==> config.mk <==
export PLATFORM = ihp-sg13g2
export DESIGN_NAME = mod_n_cnt_univ
export DESIGN_NICKNAME = d
export VERILOG_FILES = /design/src/rtl/mod_n_cnt_univ.sv
export SDC_FILE = /design/constraint.sdc
export NUM_CORES = 1
export LEC_CHECK = 0
export BUFFER_PORTS_ARGS = -buffer_cell sg13g2_buf_2
export CAP_MARGIN = 20
export CORE_UTILIZATION = 40
export CTS_BUF_LIST = sg13g2_buf_2 sg13g2_buf_4 sg13g2_buf_8
export CTS_CLUSTER_SIZE = 8
export DETAILED_ROUTE_END_ITERATION = 6
export GPL_ROUTABILITY_DRIVEN = 0
export PLACE_DENSITY = 0.66
export SKIP_CTS_REPAIR_TIMING = 1
export SYNTH_ARGS = -nofsm -noshare
export SYNTH_HDL_FRONTEND = slang
export SYNTH_SLANG_ARGS = --single-unit
==> constraint.sdc <==
create_clock -name clk -period 1.37 [get_ports clk]
set_input_delay 0.137 -clock clk [delete_from_list [all_inputs] [get_ports clk]]
set_output_delay 0.137 -clock clk [all_outputs]
set_load 0.01 [all_outputs]
==> src/rtl/mod_n_cnt_univ.sv <==
// -----------------------------------------------------------------------------
// mod_n_cnt_univ
//   Programmable modulus counter (modulus = limit + 1) with up/down counting,
//   count enable, synchronous clear, parallel load and an optional one-shot
//   mode that stops at the terminal value and raises done.
//
// Ports
//   clk     in   1      rising-edge clock
//   reset   in   1      synchronous, active-low reset
//   en      in   1      count enable (hold when 0)
//   clr     in   1      synchronous clear: q <= 0, done <= 0
//   load    in   1      synchronous load:  q <= d, done <= 0
//   d       in   WIDTH  load value
//   up      in   1      1 = count up, 0 = count down
//   limit   in   WIDTH  terminal value
//   q       out  WIDTH  registered count
//   at_max  out  1      q == limit
//   at_min  out  1      q == 0
//   tc      out  1      terminal-count pulse for the edge that wraps or stops
//   done    out  1      one-shot finished flag (0 when ONE_SHOT = 0)
// -----------------------------------------------------------------------------
module mod_n_cnt_univ #(
  parameter int WIDTH    = 8,
  parameter bit ONE_SHOT = 1'b0
) (
  input  logic             clk,
  input  logic             reset,
  input  logic             en,
  input  logic             clr,
  input  logic             load,
  input  logic [WIDTH-1:0] d,
  input  logic             up,
  input  logic [WIDTH-1:0] limit,
  output logic [WIDTH-1:0] q,
  output logic             at_max,
  output logic             at_min,
  output logic             tc,
  output logic             done
);

  logic [WIDTH-1:0] q_q, q_d;
  logic             done_q, done_d;
  logic             term;
  logic             step;

  // In up mode ">=" rather than "==" so a count left above a freshly lowered
  // limit (or loaded above it) still wraps cleanly on the next step.
  always_comb begin
    term = up ? (q_q >= limit) : (q_q == '0);
    step = en & ~done_q;
    tc   = reset & en & ~clr & ~load & ~done_q & term;
  end

  always_comb begin
    q_d    = q_q;
    done_d = done_q;
    if (clr) begin
      q_d    = '0;
      done_d = 1'b0;
    end else if (load) begin
      q_d    = d;
      done_d = 1'b0;
    end else if (step) begin
      if (ONE_SHOT && term) begin
        // One-shot: freeze on the terminal value instead of wrapping.
        done_d = 1'b1;
      end else if (up) begin
        q_d = (q_q >= limit) ? '0 : q_q + WIDTH'(1);
      end else begin
        // Out-of-range counts re-enter at limit rather than walking down.
        q_d = ((q_q == '0) || (q_q > limit)) ? limit : q_q - WIDTH'(1);
      end
    end
  end

  always_ff @(posedge clk) begin
    if (!reset) begin
      q_q    <= '0;
      done_q <= 1'b0;
    end else begin
      q_q    <= q_d;
      done_q <= done_d;
    end
  end

  assign q      = q_q;
  assign at_max = (q_q == limit);
  assign at_min = (q_q == '0);
  assign done   = ONE_SHOT ? done_q : 1'b0;

endmodule

# ---- After elaboration in Yosys (flattened, before gate mapping)
# Cells that the tools add are included.
dict set report totals {
  regBits 8
  inputBits 22
  word_cells 23
  output_inout_bits 12
}
dict set report classes {
  n_eq_ne 1
  n_lt_le_gt_ge 2
  n_reduce_logical 4
  n_bitwise 7
  n_mux 6
  addsub 2
}
# cell count
set op_table {}
lappend op_table {{$mux W8} 5}
lappend op_table {{$add A8 B1 Y8 const B} 1}
lappend op_table {{$eq A8 B8 Y1} 1}
lappend op_table {{$ge A8 B8 Y1} 1}
lappend op_table {{$gt A8 B8 Y1} 1}
lappend op_table {{$logic_not A8 Y1} 1}
lappend op_table {{$sub A8 B1 Y8 const B} 1}
lappend op_table {{$and A1 B1 Y1} 4}
lappend op_table {{$not A1 Y1} 3}
lappend op_table {{$reduce_bool A2 Y1} 1}
lappend op_table {{$reduce_or A2 Y1} 1}
lappend op_table {{$logic_or A1 B1 Y1} 1}
lappend op_table {{$mux W1} 1}

# ---- Logic depth before layout (Yosys ltp)
# Gate-level depths: netlist of the first run.
dict set report depth {
  word_depth 6
  ltp_mapped 9
}

# ---- Worst setup path after synthesis of the first run
# OpenSTA, ideal clock, no wires.
dict set report synth_timing {
  path_kind {flip-flop to flip-flop}
  start {register q_q[5] (netlist: q[5])}
  end {register q_q[7] (netlist: q[7])}
  slack_ns -0.147
  path_buffers 1
  stages_incl_launch_ff 9
  setup_time_ns 0.127
  synth_period_minus_slack_ns 1.517
  arrival_time_ns 1.390
  path_cell_list {dfrbpq_1 xnor2_1 nand4_1 nor4_2 a221oi_1 o21ai_1 buf_4 mux2_1 o21ai_1}
}
dict set report synth_via {
  elab_chain_len 6
  elab_cells_between_ends 11
}
# item line_no
set synth_rtl {}
lappend synth_rtl {{from (decl)} 41} ;# logic [WIDTH-1:0] q_q, q_d;
lappend synth_rtl {{from (signal assigned)} 81} ;# q_q <= q_d;
lappend synth_rtl {{$gt A8 B8 Y1 / $logic_not A8 Y1 (equally long branches)} 71} ;# q_d = ((q_q == '0) || (q_q > limit)) ? limit : q_q - WIDTH'(1);
lappend synth_rtl {{$logic_or A1 B1 Y1} 71}
lappend synth_rtl {{$mux W8} 71}
lappend synth_rtl {{$mux W8 *} 67} ;# end else if (up) begin
lappend synth_rtl {{$mux W8 *} 63} ;# end else if (step) begin
lappend synth_rtl {{$mux W8 *} 60} ;# end else if (load) begin
# Mark *: on every way between the ends. The rest lies on a longest branch, timed or not. The select of a mux whose other input is x is not followed.
# A chain may end at the register's enable or synchronous reset.

# ---- Worst setup path after layout of the first run
dict set report layout_timing {
  start {register q_q[5] (netlist: q[5])}
  end {register q_q[3] (netlist: q[3])}
}
# Same word-level chain as after synthesis.

==> results of run 1 <==
==> cell usage after synthesis, types with 4 or more instances <==
| cell type | count |
|---|---|
| nor2b_1 | 5 |
| nor3_1 | 14 |
| nand3_1 | 9 |
| nand2_1 | 13 |
| nor2_1 | 8 |
| nand4_1 | 4 |
| xor2_1 | 4 |
| nand2b_1 | 9 |
| a21o_1 | 5 |
| inv_1 | 14 |
| and2_1 | 11 |
| o21ai_1 | 26 |
| buf_1 | 9 |
| a221oi_1 | 4 |
| xnor2_1 | 12 |
| dfrbpq_1 | 8 |
| nor4_1 | 6 |
| a21oi_1 | 9 |
==> routing by layer <==
layer	part of all wire (%)	global-route usage, %	up-vias
Metal5	0	0	-
Metal4	2.2	0.08471	0
Metal3	45	11.57	28
Metal2	52	15.25	652
Metal1	-	-	811
==> power breakdown <==
group | switching [uW] | internal, uW | total [uW]
registers | 9.04 | 333 | 342
clock network | 65.2 | 94.2 | 160
logic | 149 | 123 | 272
total | 223 | 550 | 774
==> per-stage QoR <==
step	hold slack [ns]	total power [uW]	cells	area (sq um)	utilization (%)
floorplan	0.2629	498.5	194	2186	-
global placement	0.3823	598.0	254	2676	54.27
detailed placement	0.3675	600.5	254	2676	54.27
CTS	0.1857	760.1	258	2729	55.33
global route	0.1839	820.2	270	2876	58.31
finish	0.1776	773.7	270	2876	58.31
==> critical path, cell delays in order (launching register included) <==
cell and delay (ns):
dfrbpq_2 0.21, nand2b_1 0.07, a221oi_1 0.19, o21ai_1 0.16, buf_2 0.12, a21o_1 0.11, a221oi_1 0.14, buf_2 0.14
o21ai_1 0.08, o21ai_1 0.11
==> cells by family (layout without fill, tap and decap cells) <==
group	after synthesis	after routing	synth area share (%)
and+or+nand+nor	87	87	37.68
other	2	9	0.6820
AOI/OAI and AO/OA	46	46	21.65
buffers and inverters	26	102	8.952
muxes	2	2	1.705
xor gates and xnor gates	16	16	10.91
DFF	8	8	18.41
==> worst min path at each step <==
stage                     startpoint   end  slack (ns)  cells past startpoint
after detailed placement    limit[2]  q[2]        0.37                      3
after floorplan             limit[2]  q[2]        0.26                      2
after global routing        limit[2]  q[2]        0.18                      3
after CTS                   limit[2]  q[2]        0.19                      3
after global placement      limit[2]  q[2]        0.38                      3
final                       limit[2]  q[2]        0.18                      3
==> final cells by class <==
cell class | instances | area, sq um
inverters | 15 | 87.09
fillers | 319 | 2056
tie cells | 9 | 65.32
flip-flops and latches | 8 | 401.0
clock buffers | 4 | 52.62
repair buffers | 83 | 691.3
multi-input cells | 151 | 1579
==> impl_metrics.toml, run 1 <==
[drt]
drt_first_iter_violations = 82
dr.pass1.iters = 4
metal3RoutedLength_microns = 2523
drtAntennaViolNets = 0
vias = 1491
route.final.wire_length_microns = 5550
wl_metal2_microns = 2904
via_per_inst = 5.522
drc_errors = 0
post_drt_wl_per_cell_microns = 20.56
metal4RoutedLength_microns = 123

[place]
io_buffer_count = 32
worst_slack_after_detailed_placement_ns = -0.03123
detailedPlacementHpwl_microns = 4551

[power_and_ir_drop]
power-per-cell-area_nw_per_um2 = 269.1
ir_drop_mv = 3.592
power.static_leakage_uw = 0.1353

[cells_and_area]
final_net_count = 293
top_regs = "q: 8 flops"
synthToLayoutAreaGrowth_pct = 35.12
layout.cells.most_common = "buf_2"
insertedDiodeCount = 0
layout-drive-gt1-share_pct = 22.59
largest_register_ffs = 8
largest_register = "q"
most_frequent_cells_in_the_layout = "buf_2 (42), buf_1 (40), o21ai_1 (26), inv_1 (14), nand2_1 (13)"

[logic_synthesis]
synth_top_flop_cell = "dfrbpq_1"
synth.top_cell.area_share_pct = 18.41
synth_area_sq_um = 2128
synth_cells = 187
seq_area_frac_synth_pct = 18.41
synth_area_leaders = "dfrbpq_1 (18%), o21ai_1 (11%), xnor2_1 (8.2%)"
synthesis.yosys.warnings = 1
syn_avg_cell_area_sq_um = 11.38
synth_top_cell_by_area = "dfrbpq_1"
synth.lib_cells_used.distinct = 30
yosys_register_bits = 8

[setup_path]
cp.required_ns = 1.41
rr_worst_depth = 9
worstPathMaxFanout = 6
timing.reg2reg.setup_slack_ns = -0.09
r2r_start = "q[5]"
worstSetupEndpointType = "flop"
setup.worst_path.start_class = "flop"
cp_data_arrival_time_ns = 1.49
critPathCapture = "q[3]"
reg2reg_to = "q[3]"
worstSetupPathType = "flop to flop"
worst_setup_path_startpoint = "q[5]"

[outcome]
outcome = "complete, but fails checks"
violated_checks = "setup timing"

[worst_hold_path]
hold_path.class = "primary input to flop"

[global_route]
grt_remaining_overflow = 0
grt_pass1_vias = 1534
number_of_antenna_violations_at_the_first_check_in_global_routing = 0
grt_pass1_wl_microns = 8647
grtUsageTotal_pct = 6.623
pin_count_of_the_biggest_net_entering_global_routing = 9

[clock_network]
tritoncts = "built"
clockRootBuffer = "buf_4"
cts.htree.levels = 1
clk_latency_ns = 0.17
cts-buffers-inserted = 3
clock_path_buffers = 2
clock_sinks = 8
path_clk_slew_ns = 0.04

[sta]
layout_worst_path_cycle_share_pct = 106.4
unrepaired_setup_endpoints_after_global_routing = "true"
achievable-frequency_ghz = 0.6862
hold_violations = 0
setup_tns_after_final_layout_ns = -0.3827
finalWorstPathRequiredPeriod_ns = 1.457
fanout_violations = 0
fin_worst_skew_ns = 0.006481
normalized_max_slew_margin_pct = 89.90
worst_pin_slew_ns = 0.2534
setup_viol = 9
final_max_slew_viol_count = 0
layout_setup_ws_ns = -0.08736

[floorplanning]
ioPinCount = 34
die-width_microns = 107.9
fp.dieH_microns = 107.9
die_area_sq_um = 11650
rows = 18
tap_cells = 0
area_of_the_core_sq_um = 4932
initial_core_util_pct = 43.16

[job]
maxCapViolations = 0
(Power assumes the default switching activity.)
==> run 2, diff against run 1 <==
--- a/config.mk
+++ b/config.mk
@@ -13,6 +13,7 @@
 export DETAILED_ROUTE_END_ITERATION = 6
 export GPL_ROUTABILITY_DRIVEN = 0
 export PLACE_DENSITY = 0.66
+export REMOVE_ABC_BUFFERS = 1
 export SKIP_CTS_REPAIR_TIMING = 1
 export SYNTH_ARGS = -nofsm -noshare
 export SYNTH_HDL_FRONTEND = slang
==> run 2 against run 1 <==
The flow still finishes with violations (setup timing); worst hold slack better by 0.016 ns; cell count is 1.9% higher; flip-flop and latch count stayed put; sequential share of layout area is 0.35 points lower; count of clock-buffer cells in the layout is 1 lower; cell area is 1.2% higher; first-iteration DRC count is 70% higher; clock power is 9% lower.
==> impl_metrics.toml, run 2 (synthesis results as in run 1) <==
[drt]
route.final.wire_length_microns = 6035
drc_errors = 0
drt_first_iter_violations = 139
via_per_inst = 5.818
vias = 1600
dr.pass1.iters = 4
post_drt_wl_per_cell_microns = 21.95
drtAntennaViolNets = 0

[setup_path]
worstPathMaxFanout = 4
cp.required_ns = 1.23
setup.worst_path.start_class = "flop"
worstSetupEndpointType = "primary output"
worstSetupPathType = "flop to primary output"
cp_data_arrival_time_ns = 1.34
critPathMaxStageDelay_ns = 0.22
worst_path_max_delay_cell = "o21ai_1"
crit_path_cell_trace = "buf_2, nor2b_1, a221oi_1, o21ai_1, a21oi_2, buf_8, buf_8, nor3_2, nor3_2, buf_2"

[power_and_ir_drop]
power-per-cell-area_nw_per_um2 = 264.3
switching_power_uw = 229.7
power.sequential.fraction_pct = 44.5
power.static_leakage_uw = 0.1355
p_comb_share_pct = 36.6
swShare_pct = 29.85
ir_drop_mv = 5.244
clock_power_share_pct = 18.9
p_int_uw = 539.5

[sta]
fanout_violations = 0
setup_viol = 7
achievable-frequency_ghz = 0.6777
layout_setup_ws_ns = -0.1056
layout_worst_path_cycle_share_pct = 107.7
worst_pin_slew_ns = 0.2508
finalWorstPathRequiredPeriod_ns = 1.476
smallest_hold_slack_ns = 0.1936
final_max_slew_viol_count = 0
fin_worst_skew_ns = 0.001946
normalized_max_slew_margin_pct = 90.00
unrepaired_setup_endpoints_after_global_routing = "true"
hold_violations = 0

[worst_hold_path]
hold_path.class = "primary input to flop"

[clock_network]
cts.htree.levels = 1
clk_latency_ns = 0.17
clockRootBuffer = "buf_4"
clock_path_buffers = 2
clock_sinks = 8
cts-buffers-inserted = 3
path_clk_slew_ns = 0.04
tritoncts = "built"

[floorplanning]
initial_core_util_pct = 43.16
ioPinCount = 34
die-width_microns = 107.9
die_area_sq_um = 11650
rows = 18
area_of_the_core_sq_um = 4932
tap_cells = 0
fp.dieH_microns = 107.9

[place]
io_buffer_count = 32
placedCellCount = 264
detailedPlacementHpwl_microns = 4914

[global_route]
grt_pass1_wl_microns = 9309
pin_count_of_the_biggest_net_entering_global_routing = 9
number_of_antenna_violations_at_the_first_check_in_global_routing = 0
grtUsageTotal_pct = 7.266
grt_remaining_overflow = 0
grt_pass1_vias = 1585

[job]
maxCapViolations = 0

[cells_and_area]
most_frequent_cells_in_the_layout = "buf_1 (47), buf_2 (39), o21ai_1 (26), inv_1 (14), nand2_1 (13)"
insertedDiodeCount = 0
final_net_count = 299
layout.filler_cells = 312
fin_cells = 275
seq_area_sq_um = 395.5
multi_input_comb_area_sq_um = 1562
layout-drive-gt1-share_pct = 19.64
layout.cells.most_common = "buf_1"
synthToLayoutAreaGrowth_pct = 36.74
largest_register = "q"
largest_register_ffs = 8
top_regs = "q: 8 flops"

[outcome]
outcome = "complete, but fails checks"
violated_checks = "setup timing"
[run 2: cell count changes in the layout (fill, tap and decap cells not counted), sizes merged]
cell,previous run,this run
buf,87,92
[run 2: final cells by class]
class                      instances  share of cell area (%)
tie                                9                   2.244
multi-input combinational        151                   53.68
clock buffer                       3                   1.496
timing repair buffer              89                   26.00
sequential                         8                   13.59
inverter                          15                   2.993
[run 2: final timing paths]
kind	from	endpoint	slack, ns	cells after the start
hold / removal	limit[2]	q[2]	0.19	3
setup reg to reg	q[5]	q[6]	-0.07	9
hold reg to reg	q[7]	q[7]	0.55	4
setup / recovery	q[5]	tc	-0.11	10
[run 2: worst max-delay path, delay by kind of cell, from the launching register on]
family	cells	cell delay [ns]
simple gates	3	0.22
buf+inv	4	0.35
compound gates	3	0.41
flops	1	0.21
[run 2: power by group through the flow]
stage          clock network [uW]  registers (uW)  logic, uW
6_report                      145             342        282
2_1_floorplan                   0             351        130
3_3_place_gp                    0             344        259
5_1_grt                       160             343        308
4_1_cts                       148             341        265
3_5_place_dp                    0             345        263
[run 2: stage by stage]
step | area, sq um | util (%) | TNS (ns) | total power, uW | setup slack (ns)
2_1_floorplan | 2076 | - | -1.063 | 481.5 | -0.1950
3_3_place_gp | 2738 | 55.52 | -0.3631 | 603.6 | -0.07349
3_5_place_dp | 2738 | 55.52 | -0.5460 | 607.6 | -0.1064
4_1_cts | 2781 | 56.40 | -0.8274 | 753.5 | -0.2002
5_1_grt | 2910 | 59.01 | -1.207 | 810.6 | -0.2012
6_report | 2910 | 59.01 | -0.3269 | 769.3 | -0.1056
[run 2: per-layer routing]
layer,wire length (microns),GRT usage [%],up-vias
Metal5,14,0,-
Metal4,278,0,2
Metal2,3017,17.58,718
Metal3,2724,12.12,57
Metal1,-,-,823
==> run 3, diff against run 2 <==
==> constraint.sdc (replaced) <==
create_clock -name clk -period 1.3 [get_ports clk]
set_input_delay 0.13 -clock clk [delete_from_list [all_inputs] [get_ports clk]]
set_output_delay 0.13 -clock clk [all_outputs]
set_load 0.01 [all_outputs]
==> run 3 against run 2 <==
The flow still finishes with violations (setup timing); power is 7.6% higher; via count is 0.25% lower; first-iteration DRC count is 2.2% lower; routed wire length is 0.38% higher; cell area is 5.0% higher; non-clock buffer count is 13 higher; combinational power is 12% higher; critical path type is now flop to flop; critical endpoint is now q[7]; largest cell class unchanged; largest power group unchanged; highest routed layer is now Metal4.
==> impl_metrics.toml, run 3 (synthesis results as in run 1) <==
[outcome]
outcome = "complete, but fails checks"
violated_checks = "setup timing"

[clock_network]
tritoncts = "built"
cts-buffers-inserted = 3
clock_path_buffers = 2
path_clk_slew_ns = 0.04
clock_sinks = 8
cts.htree.levels = 1
clk_latency_ns = 0.17
clockRootBuffer = "buf_4"

[drt]
drc_errors = 0
vias = 1596
route.final.wire_length_microns = 6058
top_layer = "Metal4"
post_drt_wl_per_cell_microns = 21.03
metal4RoutedLength_microns = 180
via_per_inst = 5.542
drt_first_iter_violations = 136
dr.pass1.iters = 4
wl_metal2_microns = 3090
drtAntennaViolNets = 0
metal3RoutedLength_microns = 2788

[sta]
fin_worst_skew_ns = 0.004069
worst_pin_slew_ns = 0.2390
unrepaired_setup_endpoints_after_global_routing = "true"
achievable-frequency_ghz = 0.6803
setup_viol = 9
fanout_violations = 0
setup_tns_after_final_layout_ns = -1.333
layout_setup_ws_ns = -0.1700
final_max_slew_viol_count = 0
finalWorstPathRequiredPeriod_ns = 1.470
hold_violations = 0
layout_worst_path_cycle_share_pct = 113.1
smallest_hold_slack_ns = 0.2407
normalized_max_slew_margin_pct = 90.47

[floorplanning]
rows = 18
tap_cells = 0
die_area_sq_um = 11650
area_of_the_core_sq_um = 4932
initial_core_util_pct = 43.16
fp.dieH_microns = 107.9
die-width_microns = 107.9
ioPinCount = 34

[global_route]
grt_pass1_wl_microns = 9424
grt_pass1_vias = 1606
grt_remaining_overflow = 0
grtUsageTotal_pct = 7.414
pin_count_of_the_biggest_net_entering_global_routing = 9
number_of_antenna_violations_at_the_first_check_in_global_routing = 0

[power_and_ir_drop]
power-per-cell-area_nw_per_um2 = 270.9
power.static_leakage_uw = 0.1279
ir_drop_mv = 2.894

[worst_hold_path]
hold_path.startpoint = "limit[2]"
count_of_cells_along_the_worst_hold_path = 4
hold_path.class = "primary input to flop"
hold_end = "q[2]"

[cells_and_area]
finalCoreUtilization_pct = 61.99
post_layout_instance_area_sq_um = 3057
layout-drive-gt1-share_pct = 22.22
multi_input_comb_area_sq_um = 1569
top_regs = "q: 8 flops"
synthToLayoutAreaGrowth_pct = 43.65
insertedDiodeCount = 0
layout.cells.most_common = "buf_1"
largest_register_ffs = 8
final_net_count = 312
seq_area_sq_um = 406.4
largest_register = "q"
most_frequent_cells_in_the_layout = "buf_1 (57), buf_2 (40), o21ai_1 (26), inv_1 (14), nand2_1 (13)"
layout.filler_cells = 305

[setup_path]
worstPathMaxFanout = 4
rr_worst_depth = 10
worstSetupEndpointType = "flop"
cp.required_ns = 1.34
timing.reg2reg.setup_slack_ns = -0.17
reg2reg_to = "q[7]"
worstSetupPathType = "flop to flop"
cp_data_arrival_time_ns = 1.51
r2r_start = "q[5]"
setup.worst_path.start_class = "flop"

[place]
detailedPlacementHpwl_microns = 5056
io_buffer_count = 32
detailed_place.area_sq_um = 2850

[job]
maxCapViolations = 0
==> run 3: cell count changes in the layout (fill, tap and decap cells not counted), sizes merged <==
| cell | delta |
|---|---|
| buf | +13 |
==> run 3: how the worst max path moves through the flow <==
| stage | endpoint | slack (ns) | startpoint | depth (start not counted) |
|---|---|---|---|---|
| after detailed placement | q[2] | -0.23 | limit[4] | 8 |
| final | q[7] | -0.17 | q[5] | 10 |
| after floorplan | q[6] | -0.26 | q[6] | 7 |
| after global placement | q[2] | -0.20 | limit[4] | 8 |
| after global routing | q[6] | -0.28 | q[5] | 9 |
| after CTS | tc | -0.26 | q[5] | 9 |
==> run 3: layout make-up <==
| type | instances | area share (%) |
|---|---|---|
| multi-input cells | 151 | 51.34 |
| clock buffers | 3 | 1.424 |
| repair buffers | 102 | 28.96 |
| inverters | 15 | 2.849 |
| tie cells | 9 | 2.137 |
| flip-flops and latches | 8 | 13.29 |
==> run 3: per-stage QoR <==
step,total power [uW],setup WS [ns],std cells
6_report,828.1,-0.1700,288
5_1_grt,878.8,-0.2828,288
4_1_cts,809.4,-0.2634,282
3_5_place_dp,656.2,-0.2295,279
3_3_place_gp,653.7,-0.2004,279
2_1_floorplan,507.4,-0.2650,183
==> run 3: worst max-delay path, stage by stage (launching register included) <==
cell and delay (ns):
dfrbpq_2 0.20, buf_1 0.07, nor2b_1 0.06, a221oi_1 0.06, o21ai_1 0.23, a21oi_2 0.11
buf_1 0.08, o21ai_1 0.12, buf_1 0.13, mux2_1 0.18, o21ai_1 0.10
==> run 3: routing by layer <==
metal / GRT usage (%) / vias to the layer above
Metal1: - / 852
Metal2: 18.09 / 708
Metal3: 12.25 / 36
Metal4: 0 / 0
Metal5: 0 / -
==> run 3: report_power, final <==
group          switching (uW)  internal [uW]
clock                    66.4           84.6
combinational             169            145
sequential               9.40            353
